$ cat src/rtl/cfg_access_arbiter.sv
// Two-port round-robin arbiter onto the single P-tile config-access path.
// One transaction in flight at a time, bounded by a programmable timeout.
module cfg_access_arbiter #(
  parameter int ADDR_WIDTH = 32,
  parameter int DATA_WIDTH = 32,
  parameter int RESP_WIDTH = 2,
  parameter int REG_WIDTH  = 32
) (
  input  logic                  clk_i,
  input  logic                  rst_i,
  input  logic [REG_WIDTH-1:0]  timeout_cycles_i,
  input  logic                  m0_valid_i,
  input  logic                  m0_write_i,
  input  logic [ADDR_WIDTH-1:0] m0_addr_i,
  input  logic [DATA_WIDTH-1:0] m0_wdata_i,
  output logic                  m0_ready_o,
  output logic                  m0_rsp_valid_o,
  output logic [DATA_WIDTH-1:0] m0_rsp_data_o,
  output logic                  m0_rsp_err_o,
  input  logic                  m1_valid_i,
  input  logic                  m1_write_i,
  input  logic [ADDR_WIDTH-1:0] m1_addr_i,
  input  logic [DATA_WIDTH-1:0] m1_wdata_i,
  output logic                  m1_ready_o,
  output logic                  m1_rsp_valid_o,
  output logic [DATA_WIDTH-1:0] m1_rsp_data_o,
  output logic                  m1_rsp_err_o,
  output logic                  cfg_valid_o,
  output logic                  cfg_write_o,
  output logic [ADDR_WIDTH-1:0] cfg_addr_o,
  output logic [DATA_WIDTH-1:0] cfg_wdata_o,
  input  logic                  cfg_ready_i,
  input  logic                  cfg_rsp_valid_i,
  input  logic [DATA_WIDTH-1:0] cfg_rsp_data_i,
  input  logic [RESP_WIDTH-1:0] cfg_rsp_status_i,
  output logic                  timeout_o,
  output logic                  stale_rsp_o,
  output logic                  busy_o
);

  // Handshake: a requester holds valid/write/addr/wdata stable until it sees
  // its one-cycle ready pulse; downstream cfg_valid_o holds until cfg_ready_i.
  typedef enum logic [1:0] {
    ST_IDLE  = 2'd0,
    ST_ISSUE = 2'd1,
    ST_WAIT  = 2'd2,
    ST_RESP  = 2'd3
  } state_t;

  state_t                state_q;
  logic                  last_grant_q;
  logic                  owner_q;
  logic                  write_q;
  logic [ADDR_WIDTH-1:0] addr_q;
  logic [DATA_WIDTH-1:0] wdata_q;
  logic                  cfg_valid_q;
  logic [REG_WIDTH-1:0]  cnt_q;
  logic                  tmo_en_q;
  logic                  m0_ready_q, m1_ready_q;
  logic                  m0_rsp_valid_q, m1_rsp_valid_q;
  logic [DATA_WIDTH-1:0] m0_rsp_data_q, m1_rsp_data_q;
  logic                  m0_rsp_err_q, m1_rsp_err_q;
  logic                  timeout_q;
  logic                  stale_q;

  logic                  grant_req_d;
  logic                  grant_port_d;
  logic                  in_flight_d;
  logic                  rsp_capture_d;
  logic                  expire_d;
  logic                  stale_d;
  logic                  done_d;
  logic                  done_err_d;
  logic [DATA_WIDTH-1:0] done_data_d;

  assign grant_req_d   = m0_valid_i | m1_valid_i;
  assign grant_port_d  = (m0_valid_i & m1_valid_i) ? ~last_grant_q : m1_valid_i;
  assign in_flight_d   = (state_q == ST_ISSUE) || (state_q == ST_WAIT);
  assign rsp_capture_d = cfg_rsp_valid_i &&
                         (((state_q == ST_ISSUE) && cfg_ready_i) || (state_q == ST_WAIT));
  // A completion landing in the expiry cycle takes priority over the timeout.
  assign expire_d      = in_flight_d && tmo_en_q && (cnt_q == REG_WIDTH'(1)) && !rsp_capture_d;
  assign stale_d       = cfg_rsp_valid_i && !rsp_capture_d && (state_q != ST_WAIT);
  assign done_d        = rsp_capture_d || expire_d;
  assign done_err_d    = expire_d || (cfg_rsp_status_i != '0);
  assign done_data_d   = done_err_d ? '1 : (write_q ? '0 : cfg_rsp_data_i);

  always_ff @(posedge clk_i or posedge rst_i) begin
    if (rst_i) begin
      state_q        <= ST_IDLE;
      last_grant_q   <= 1'b1;
      owner_q        <= 1'b0;
      write_q        <= 1'b0;
      addr_q         <= '0;
      wdata_q        <= '0;
      cfg_valid_q    <= 1'b0;
      cnt_q          <= '0;
      tmo_en_q       <= 1'b0;
      m0_ready_q     <= 1'b0;
      m1_ready_q     <= 1'b0;
      m0_rsp_valid_q <= 1'b0;
      m1_rsp_valid_q <= 1'b0;
      m0_rsp_data_q  <= '0;
      m1_rsp_data_q  <= '0;
      m0_rsp_err_q   <= 1'b0;
      m1_rsp_err_q   <= 1'b0;
      timeout_q      <= 1'b0;
      stale_q        <= 1'b0;
    end else begin
      m0_ready_q     <= 1'b0;
      m1_ready_q     <= 1'b0;
      m0_rsp_valid_q <= 1'b0;
      m1_rsp_valid_q <= 1'b0;
      timeout_q      <= 1'b0;
      stale_q        <= stale_d;
      if (in_flight_d && tmo_en_q) cnt_q <= cnt_q - REG_WIDTH'(1);
      case (state_q)
        ST_IDLE: begin
          if (grant_req_d) begin
            owner_q      <= grant_port_d;
            last_grant_q <= grant_port_d;
            m0_ready_q   <= ~grant_port_d;
            m1_ready_q   <= grant_port_d;
            write_q      <= grant_port_d ? m1_write_i : m0_write_i;
            addr_q       <= grant_port_d ? m1_addr_i  : m0_addr_i;
            wdata_q      <= grant_port_d ? m1_wdata_i : m0_wdata_i;
            cnt_q        <= timeout_cycles_i;
            tmo_en_q     <= |timeout_cycles_i;
            cfg_valid_q  <= 1'b1;
            state_q      <= ST_ISSUE;
          end
        end
        ST_ISSUE, ST_WAIT: begin
          if (done_d) begin
            cfg_valid_q <= 1'b0;
            timeout_q   <= expire_d;
            state_q     <= ST_RESP;
            if (owner_q) begin
              m1_rsp_valid_q <= 1'b1;
              m1_rsp_data_q  <= done_data_d;
              m1_rsp_err_q   <= done_err_d;
            end else begin
              m0_rsp_valid_q <= 1'b1;
              m0_rsp_data_q  <= done_data_d;
              m0_rsp_err_q   <= done_err_d;
            end
          end else if ((state_q == ST_ISSUE) && cfg_ready_i) begin
            cfg_valid_q <= 1'b0;
            state_q     <= ST_WAIT;
          end
        end
        ST_RESP: state_q <= ST_IDLE;
        default: state_q <= ST_IDLE;
      endcase
    end
  end

  assign m0_ready_o     = m0_ready_q;
  assign m1_ready_o     = m1_ready_q;
  assign m0_rsp_valid_o = m0_rsp_valid_q;
  assign m1_rsp_valid_o = m1_rsp_valid_q;
  assign m0_rsp_data_o  = m0_rsp_data_q;
  assign m1_rsp_data_o  = m1_rsp_data_q;
  assign m0_rsp_err_o   = m0_rsp_err_q;
  assign m1_rsp_err_o   = m1_rsp_err_q;
  assign cfg_valid_o    = cfg_valid_q;
  assign cfg_write_o    = write_q;
  assign cfg_addr_o     = addr_q;
  assign cfg_wdata_o    = wdata_q;
  assign timeout_o      = timeout_q;
  assign stale_rsp_o    = stale_q;
  assign busy_o         = (state_q != ST_IDLE);

endmodule

$ cat config.mk
export PLATFORM = asap7
export DESIGN_NAME = cfg_access_arbiter
export DESIGN_NICKNAME = d
export VERILOG_FILES = /design/src/rtl/cfg_access_arbiter.sv
export SDC_FILE = /design/constraint.sdc
export NUM_CORES = 1
export LEC_CHECK = 0
export BUFFER_PORTS_ARGS = -buffer_cell BUFx2_ASAP7_75t_R
export CAP_MARGIN = 20
export CORE_MARGIN = 1
export CORE_UTILIZATION = 53
export CORNER = WC
export CTS_CLUSTER_DIAMETER = 30
export DETAILED_ROUTE_END_ITERATION = 10
export PLACE_DENSITY = 0.81
export RECOVER_POWER = 50
export SKIP_CTS_REPAIR_TIMING = 1
export SYNTH_ARGS = -nofsm -noshare
export SYNTH_HDL_FRONTEND = slang
export SYNTH_SLANG_ARGS = --single-unit
$ cat constraint.sdc
# times in ps, capacitances in fF
create_clock -name clk_i -period 1440 [get_ports clk_i]
set_input_delay 288 -clock clk_i [delete_from_list [all_inputs] [get_ports clk_i]]
set_output_delay 288 -clock clk_i [all_outputs]
set_load 5 [all_outputs]
; Yosys cells after proc, flatten, opt, wreduce, memory -nomap -nowiden
; Cells that the tools add are included.
[op_classes]
addsub = 1
n_eq_ne = 7
n_mux = 29
n_bitwise = 5
reduce_logical = 23
[ops]
columns = op, count
row1 = 32-bit two-way mux, 7
row2 = "32-bit by 1-bit equality test with 1-bit output, second input constant", 1
row3 = 32-bit OR reduction, 1
row4 = "32-bit by 1-bit subtractor with 32-bit output, second input constant", 1
row5 = 1-bit two-way mux, 17
row6 = 3-bit AND reduction, 3
row7 = 1-bit logical AND, 7
row8 = 2-bit two-way mux, 3
row9 = 2-bit case mux with 3 select lines, 1
row10 = 2-bit nonzero test, 3
row11 = "2-bit equality test, second input constant", 2
row12 = 1-bit logical OR, 4
row13 = "2-bit inequality test, second input constant", 2
row14 = 2-bit AND reduction, 2
row15 = "3-bit inequality test, second input constant", 1
row16 = 1-bit inverter, 3
row17 = "2-bit by 1-bit equality test with 1-bit output, second input constant", 1
row18 = 2-bit zero test, 1
row19 = 1-bit case mux with 2 select lines, 1
row20 = 2-bit OR reduction, 1
row21 = 1-bit AND, 1
row22 = 1-bit zero test, 1
row23 = 1-bit bitwise OR, 1
[totals]
reg_bits = 175
in_bits = 202
output_inout_bits = 139
wordCells = 84

; Longest topological paths before layout
; Gate-level depths: netlist of run 1.
[logic_depth]
word_depth = 9
mapped_depth = 8
ltp_nobuf = 6

; Worst setup path after synthesis of run 1
; No wires, ideal clock.
[synth_timing]
path_type = input port to flip-flop
from = input port cfg_rsp_valid_i
to = register m1_rsp_data_q[4] (netlist: m1_rsp_data_o[4])
setup_time_ps = 34.0
t_arrival_ps = 572.5
t_required_ps = 1406.0
path_slack_ps = 833.5
path_stages = 7
n_path_buf = 2
cell_sequence = INVx1 OR4x1 NAND2x1 BUFx2 BUFx2 AO221x1 OA21x2
[synth_via]
elab_chain_cells = 5
elab_cells_between_ends = 7
classes_between = 1 x mux / 6 x reduce/logical
[synth_rtl]
columns = item, line_no
row1 = "start, declared", 33  ; input logic cfg_rsp_valid_i,
row2 = 1-bit logical AND (*), 79  ; assign rsp_capture_d = cfg_rsp_valid_i &&
row3 = 1-bit zero test, 82  ; assign expire_d = in_flight_d && tmo_en_q && (cnt_q == REG_WIDTH'(1)) && !rsp_capture_d;
row4 = 1-bit logical AND, 82
row5 = "1-bit logical OR, on equally long branches", "84, 85"
row6 = 3-bit AND reduction (no line) / 32-bit two-way mux (equally long branches), -
row7 = "end signal, assigned", 140  ; m1_rsp_data_q <= done_data_d;
row8 = "end, declared", 61  ; logic [DATA_WIDTH-1:0] m0_rsp_data_q, m1_rsp_data_q;
; Every way passes the cells marked *; elsewhere a longest branch is shown, timed or not.
; A chain may end at the register's enable or synchronous reset.

==> results of run 1 <==
where the power goes:
| part | internal (mW) | leakage, nW | total, mW | switching [mW] |
|---|---|---|---|---|
| clock | 0.0483 | 107 | 0.0978 | 0.0494 |
| sequential | 0.197 | 457 | 0.228 | 0.0304 |
| combinational | 0.155 | 1070 | 0.365 | 0.209 |
| total | 0.401 | 1630 | 0.691 | 0.289 |
metal layers:
metal / global-route usage (%) / share of wire (%) / vias up / wire length [um]
M7: 0 / 0 / - / 0
M1: - / - / 4095 / -
M2: 28.0 / 30 / 5889 / 1070
M6: 0 / 0 / 0 / 0
M3: 23.6 / 46 / 1243 / 1660
M4: 5.51 / 17 / 258 / 599
M5: 5.90 / 7.7 / 0 / 276
sequential cells by signal, indices dropped and copies added (netlist names), 2 cells and up:
signal and cells:
m0_rsp_data_o 32, cfg_addr_o 32, state_q 2, cfg_wdata_o 32, m1_rsp_data_o 32, cnt_q 32
cell usage in the layout (no fill, tap or decap), drive strengths merged, types with 6 or more instances in the layout:
cell and count:
AND2 43, AND3 19, AND4 25, AND5 12, AO21 36, AO221 101, AO222 34, AOI21 32
BUF 374, CKINVDC 6, DFFASRHQN 175, INV 195, NAND2 35, NOR2 7, OA21 67, OA211 32
OR4 7, TIEHI 175, XNOR2 26
cell type report:
class                      instances  area, um2  area share (%)
clock buffer                      19       3.75            2.12
clock inverter                    13       2.86            1.61
inverter                         188       8.25            4.66
multi-input combinational        493       58.8            33.2
sequential                       175       66.3            37.5
tap                              118       3.44            1.94
tie                              175       7.65            4.33
timing repair buffer             355       25.9            14.6
worst max-delay path: stages:
cell and delay (ps):
BUFx2 24, INVx1 350, BUFx2 342
cells by family after synthesis:
group	Yosys count
compound gates	309
xor+xnor	27
buf+inv	268
flops	175
other cells	1
simple gates	157
worst min path at each step:
stage / slack, ps / depth (start not counted) / startpoint / end
floorplan: 81 / 1 / cfg_addr_o[0] / cfg_addr_o[0]
global placement: 83 / 1 / cfg_addr_o[19] / cfg_addr_o[19]
detailed placement: 84 / 1 / cfg_addr_o[0] / cfg_addr_o[0]
CTS: 84 / 1 / cfg_addr_o[21] / cfg_addr_o[21]
global route: 86 / 1 / cfg_addr_o[15] / cfg_addr_o[15]
finish: 84 / 1 / cfg_addr_o[15] / cfg_addr_o[15]
==> reports/metrics.csv, run 1 <==
metric,value,unit
fin crit period,990,ps
Nets,1607,
most frequent cells after synthesis,"187 x INVx1, 175 x DFFASRHQNx1, 101 x AO221x1",
post-synthesis cell area,140,um2
Fill cells,1377,
Worst-Margin Slew,838,ps
Lkg Pwr,1630,nW
TritonRoute pass-1 iters,5,
WP data arrival,1026,ps
Root Driver,BUFx4,
max cap viols,1,
worst setup margin,450,ps
Final Hold Vio Count,0,
Adder-Cell Fraction of Synth Area,0,%
worst endpoint required time,1476,ps
FF-to-FF setup slack,729,ps
xor/xnor share of the synthesized area,3.10,%
Final Skew,8.94,ps
Final Power,0.691,mW
Pwr Density,3910,nW/um2
fin util,68.6,%
share of cells above drive strength 1,42.2,%
Slew Limit Fails,271,
simple logic cell fraction of the synthesized area,10.8,%
Clock Path Buffers,2,
number of synthesized register bits,175,
final period utilization,68.8,%
Slew headroom,-162,%
fmax,1010,MHz
WS Path Type,input pin to async pin,
antenna cells,0,
Synth Flop Type,DFFASRHQNx1,
Tot GR Track Use,12.7,%
CP startpoint,rst_i,
status,"finished, violations left",
Worst-path clk slew,30,ps
H-tree Lvls,4,
"area leader, netlist",DFFASRHQNx1,
largest family of logic cells by synthesized area,compound AO/OA/AOI/OAI gates,
die width,18.3,um
post-route DRC violation count,0,
HP Class,flip-flop to flip-flop,
compound-gate portion of the synthesized area,28.0,%
Sink Count,175,
DP Area,171,um2
CP startpoint kind,input pin,
Post-Syn Instances,937,
top-count cell post-synth,INVx1,
synthesized area per cell,0.150,um2
R2R Path End,cnt_q[21],
Initial Util,54.4,%
final instance area,177,um2
row count,59,
gp weighted congestion,0.602,
Vias,11485,
vias in the first global route,10550,
setup TNS,0,ps
crit end category,async pin,
TritonCTS Buffers,17,
Die H,18.3,um
post-DP HPWL,2640,um
sequential cell area fraction in the yosys report,47.3,%
drt via density,7.48,
area share of the largest cell type after synthesis,47.3,%
Post-synth ARST share,100,%
Crit Path Max Fanout,77,
Final Setup Violations,0,
Worst Hold Slack,83.5,ps
R2R depth,6,
Critical Path Sink,last_grant_q,
Routed WL,3610,um
Area contributors post-synth,"DFFASRHQNx1 47%, AO221x1 10%, INVx1 5.8%, OA21x2 4.9%, AO222x2 4.2%",
reg2reg start,state_q[0],
RSZ-0062 raised after global routing,no,
DRT iter0 DRCs,465,
Unique masters post-synth,33,
area delta synth->final,26.1,%
worst skew pair latency,127,ps
Yosys warning total,1,
wire per inst,2.35,um
pre-CTS setup slack,642,ps
io pins,341,
PortBufs,340,
violated checks,"max-capacitance violations, max-slew violations",
remaining global-route overflow,0,
die area,334,um2
placed instance count,1504,
TritonCTS clock tree,done,
CORE AREA,258,um2
Worst VDD drop,1.97,mV
Routed Antenna Nets,0,
non-filler instance count after layout,1536,
largest net degree at the start of global routing,78,
first-pass GRT wire length,5530,um
Note: power is estimated with default switching activity, not from simulation.
==> run 2, diff against run 1 <==
- CORE_UTILIZATION: 53 -> 48
- PLACE_DENSITY: 0.81 -> 0.78
- clock period: 1440 -> 880 ps (I/O delays scaled with it)
==> run 2 against run 1 <==
- the flow finishes with violations (max-slew violations)
- count of clock-buffer cells in the layout grew 5
- sequential power grew 64%
- clock power grew 64%
- wire length grew 0.42%
- sequential cell count is the same
- utilization shrank 7.8 points
- die area grew 9.2%
- critical endpoint is now m1_rsp_data_o[2]
- largest cell class unchanged
- highest routed layer unchanged
==> reports/metrics.csv, run 2 (same netlist as run 1, synthesis figures left out) <==
metric,value,unit
status,"finished, violations left",
violated checks,max-slew violations,
TritonCTS clock tree,done,
Worst VDD drop,2.15,mV
FF-to-FF setup slack,265,ps
post-DP HPWL,2630,um
Root Driver,BUFx4,
setup TNS,0,ps
"commonest non-fill, non-tap cell in the layout",BUFx2,
Crit Path Max Fanout,38,
Final Skew,9.07,ps
drt via density,7.37,
die width,19.1,um
TritonCTS Buffers,17,
Tot GR Track Use,11.9,%
slowest cell on the critical path,AND5x2,
worst skew pair latency,128,ps
Die H,19.1,um
placed instance count,1512,
DRT iter0 DRCs,525,
Worst-path clk slew,26,ps
Slew Limit Fails,60,
Final Hold Vio Count,0,
remaining global-route overflow,0,
largest net degree at the start of global routing,88,
pre-CTS setup slack,270,ps
Slew headroom,-36.3,%
highest-count cells in the layout ignoring fill and taps,"350 x BUFx2, 186 x INVx1, 175 x DFFASRHQNx1, 175 x TIEHIx1, 101 x AO221x1",
M2 Wirelength,1100,um
Final Setup Violations,0,
area delta synth->final,25.6,%
Pwr Density,6400,nW/um2
wire per inst,2.34,um
crit end category,flip-flop,
Vias,11375,
io pins,341,
M4 wire len,706,um
CORE AREA,290,um2
Worst-Margin Slew,436,ps
CP bufs+invs,1,
RSZ-0062 raised after global routing,no,
gp weighted congestion,0.595,
Top Family by Delay on Critical Path,simple AND/OR/NAND/NOR gates,
Routed Antenna Nets,0,
final period utilization,69.9,%
antenna cells,0,
HP Class,input pin to async pin,
non-filler instance count after layout,1544,
Initial Util,48.3,%
share of cells above drive strength 1,42.3,%
fin crit period,615,ps
worst endpoint required time,975,ps
WS Path Type,flip-flop to flip-flop,
WL M3,1580,um
die area,365,um2
critical-path cell list,AND4x2 > AND4x1 > AND5x2 > BUFx5 > AO221x1 > OA21x2,
first-pass GRT wire length,5490,um
CP startpoint kind,flip-flop,
CP max stage delay,137,ps
Worst Hold Slack,75.0,ps
WP data arrival,710,ps
PortBufs,340,
worst setup margin,265,ps
post-route DRC violation count,0,
TritonRoute pass-1 iters,5,
Lkg Pwr,1640,nW
row count,63,
max cap viols,0,
Clock Path Buffers,2,
H-tree Lvls,4,
Sink Count,175,
Routed WL,3620,um
Nets,1607,
fmax,1630,MHz
vias in the first global route,10329,
-- run 2: cell count changes in the layout (fill, tap and decap cells not counted), moves of 3 or more --
cell	before	now
BUFx3	0	4
INVx6	1	4
BUFx2	355	350
INVx8	3	0
-- run 2: area by class of cell --
class                   count  area [um2]
fillers                  1574         114
flip-flops and latches    175        66.3
multi-input cells         493        58.6
repair buffers            355        26.1
inverters                 188        8.31
tie cells                 175        7.65
clock buffers              24        4.58
well taps                 126        3.67
clock inverters             8        1.02
-- run 2: final timing paths --
check,from,endpoint,depth (start not counted)
worst max-delay path,cnt_q[8],m1_rsp_data_o[2],6
worst min-delay path,rst_i,cfg_wdata_o[15],2
worst max register to register,cnt_q[8],m1_rsp_data_o[2],6
worst min register to register,cfg_addr_o[18],cfg_addr_o[18],1
max in group asynchronous,rst_i,cnt_q[15],3
min in group clk_i,cfg_rsp_valid_i,stale_rsp_o,2
-- run 2: power by group --
| group | switching (mW) | internal [mW] | leakage [nW] | total [mW] |
|---|---|---|---|---|
| sequential | 0.0499 | 0.322 | 457 | 0.373 |
| clock | 0.0716 | 0.0880 | 107 | 0.160 |
| combinational | 0.342 | 0.253 | 1070 | 0.596 |
| total | 0.463 | 0.664 | 1640 | 1.13 |
-- run 2: through the flow --
step	utilization (%)	cell area (um2)	total power, mW
floorplan	-	148	0.843
global placement	58.9	171	0.966
detailed placement	58.9	171	0.972
CTS	60.8	177	1.13
global route	60.7	176	1.17
finish	60.7	176	1.13
-- run 2: metal layers --
metal | part of all wire (%) | up-vias | global-route usage, %
M1 | - | 4095 | -
M2 | 30 | 5865 | 27.0
M3 | 44 | 1184 | 21.2
M4 | 20 | 231 | 6.06
M5 | 6.4 | 0 | 4.76
M6 | 0 | 0 | 0
M7 | 0 | - | 0
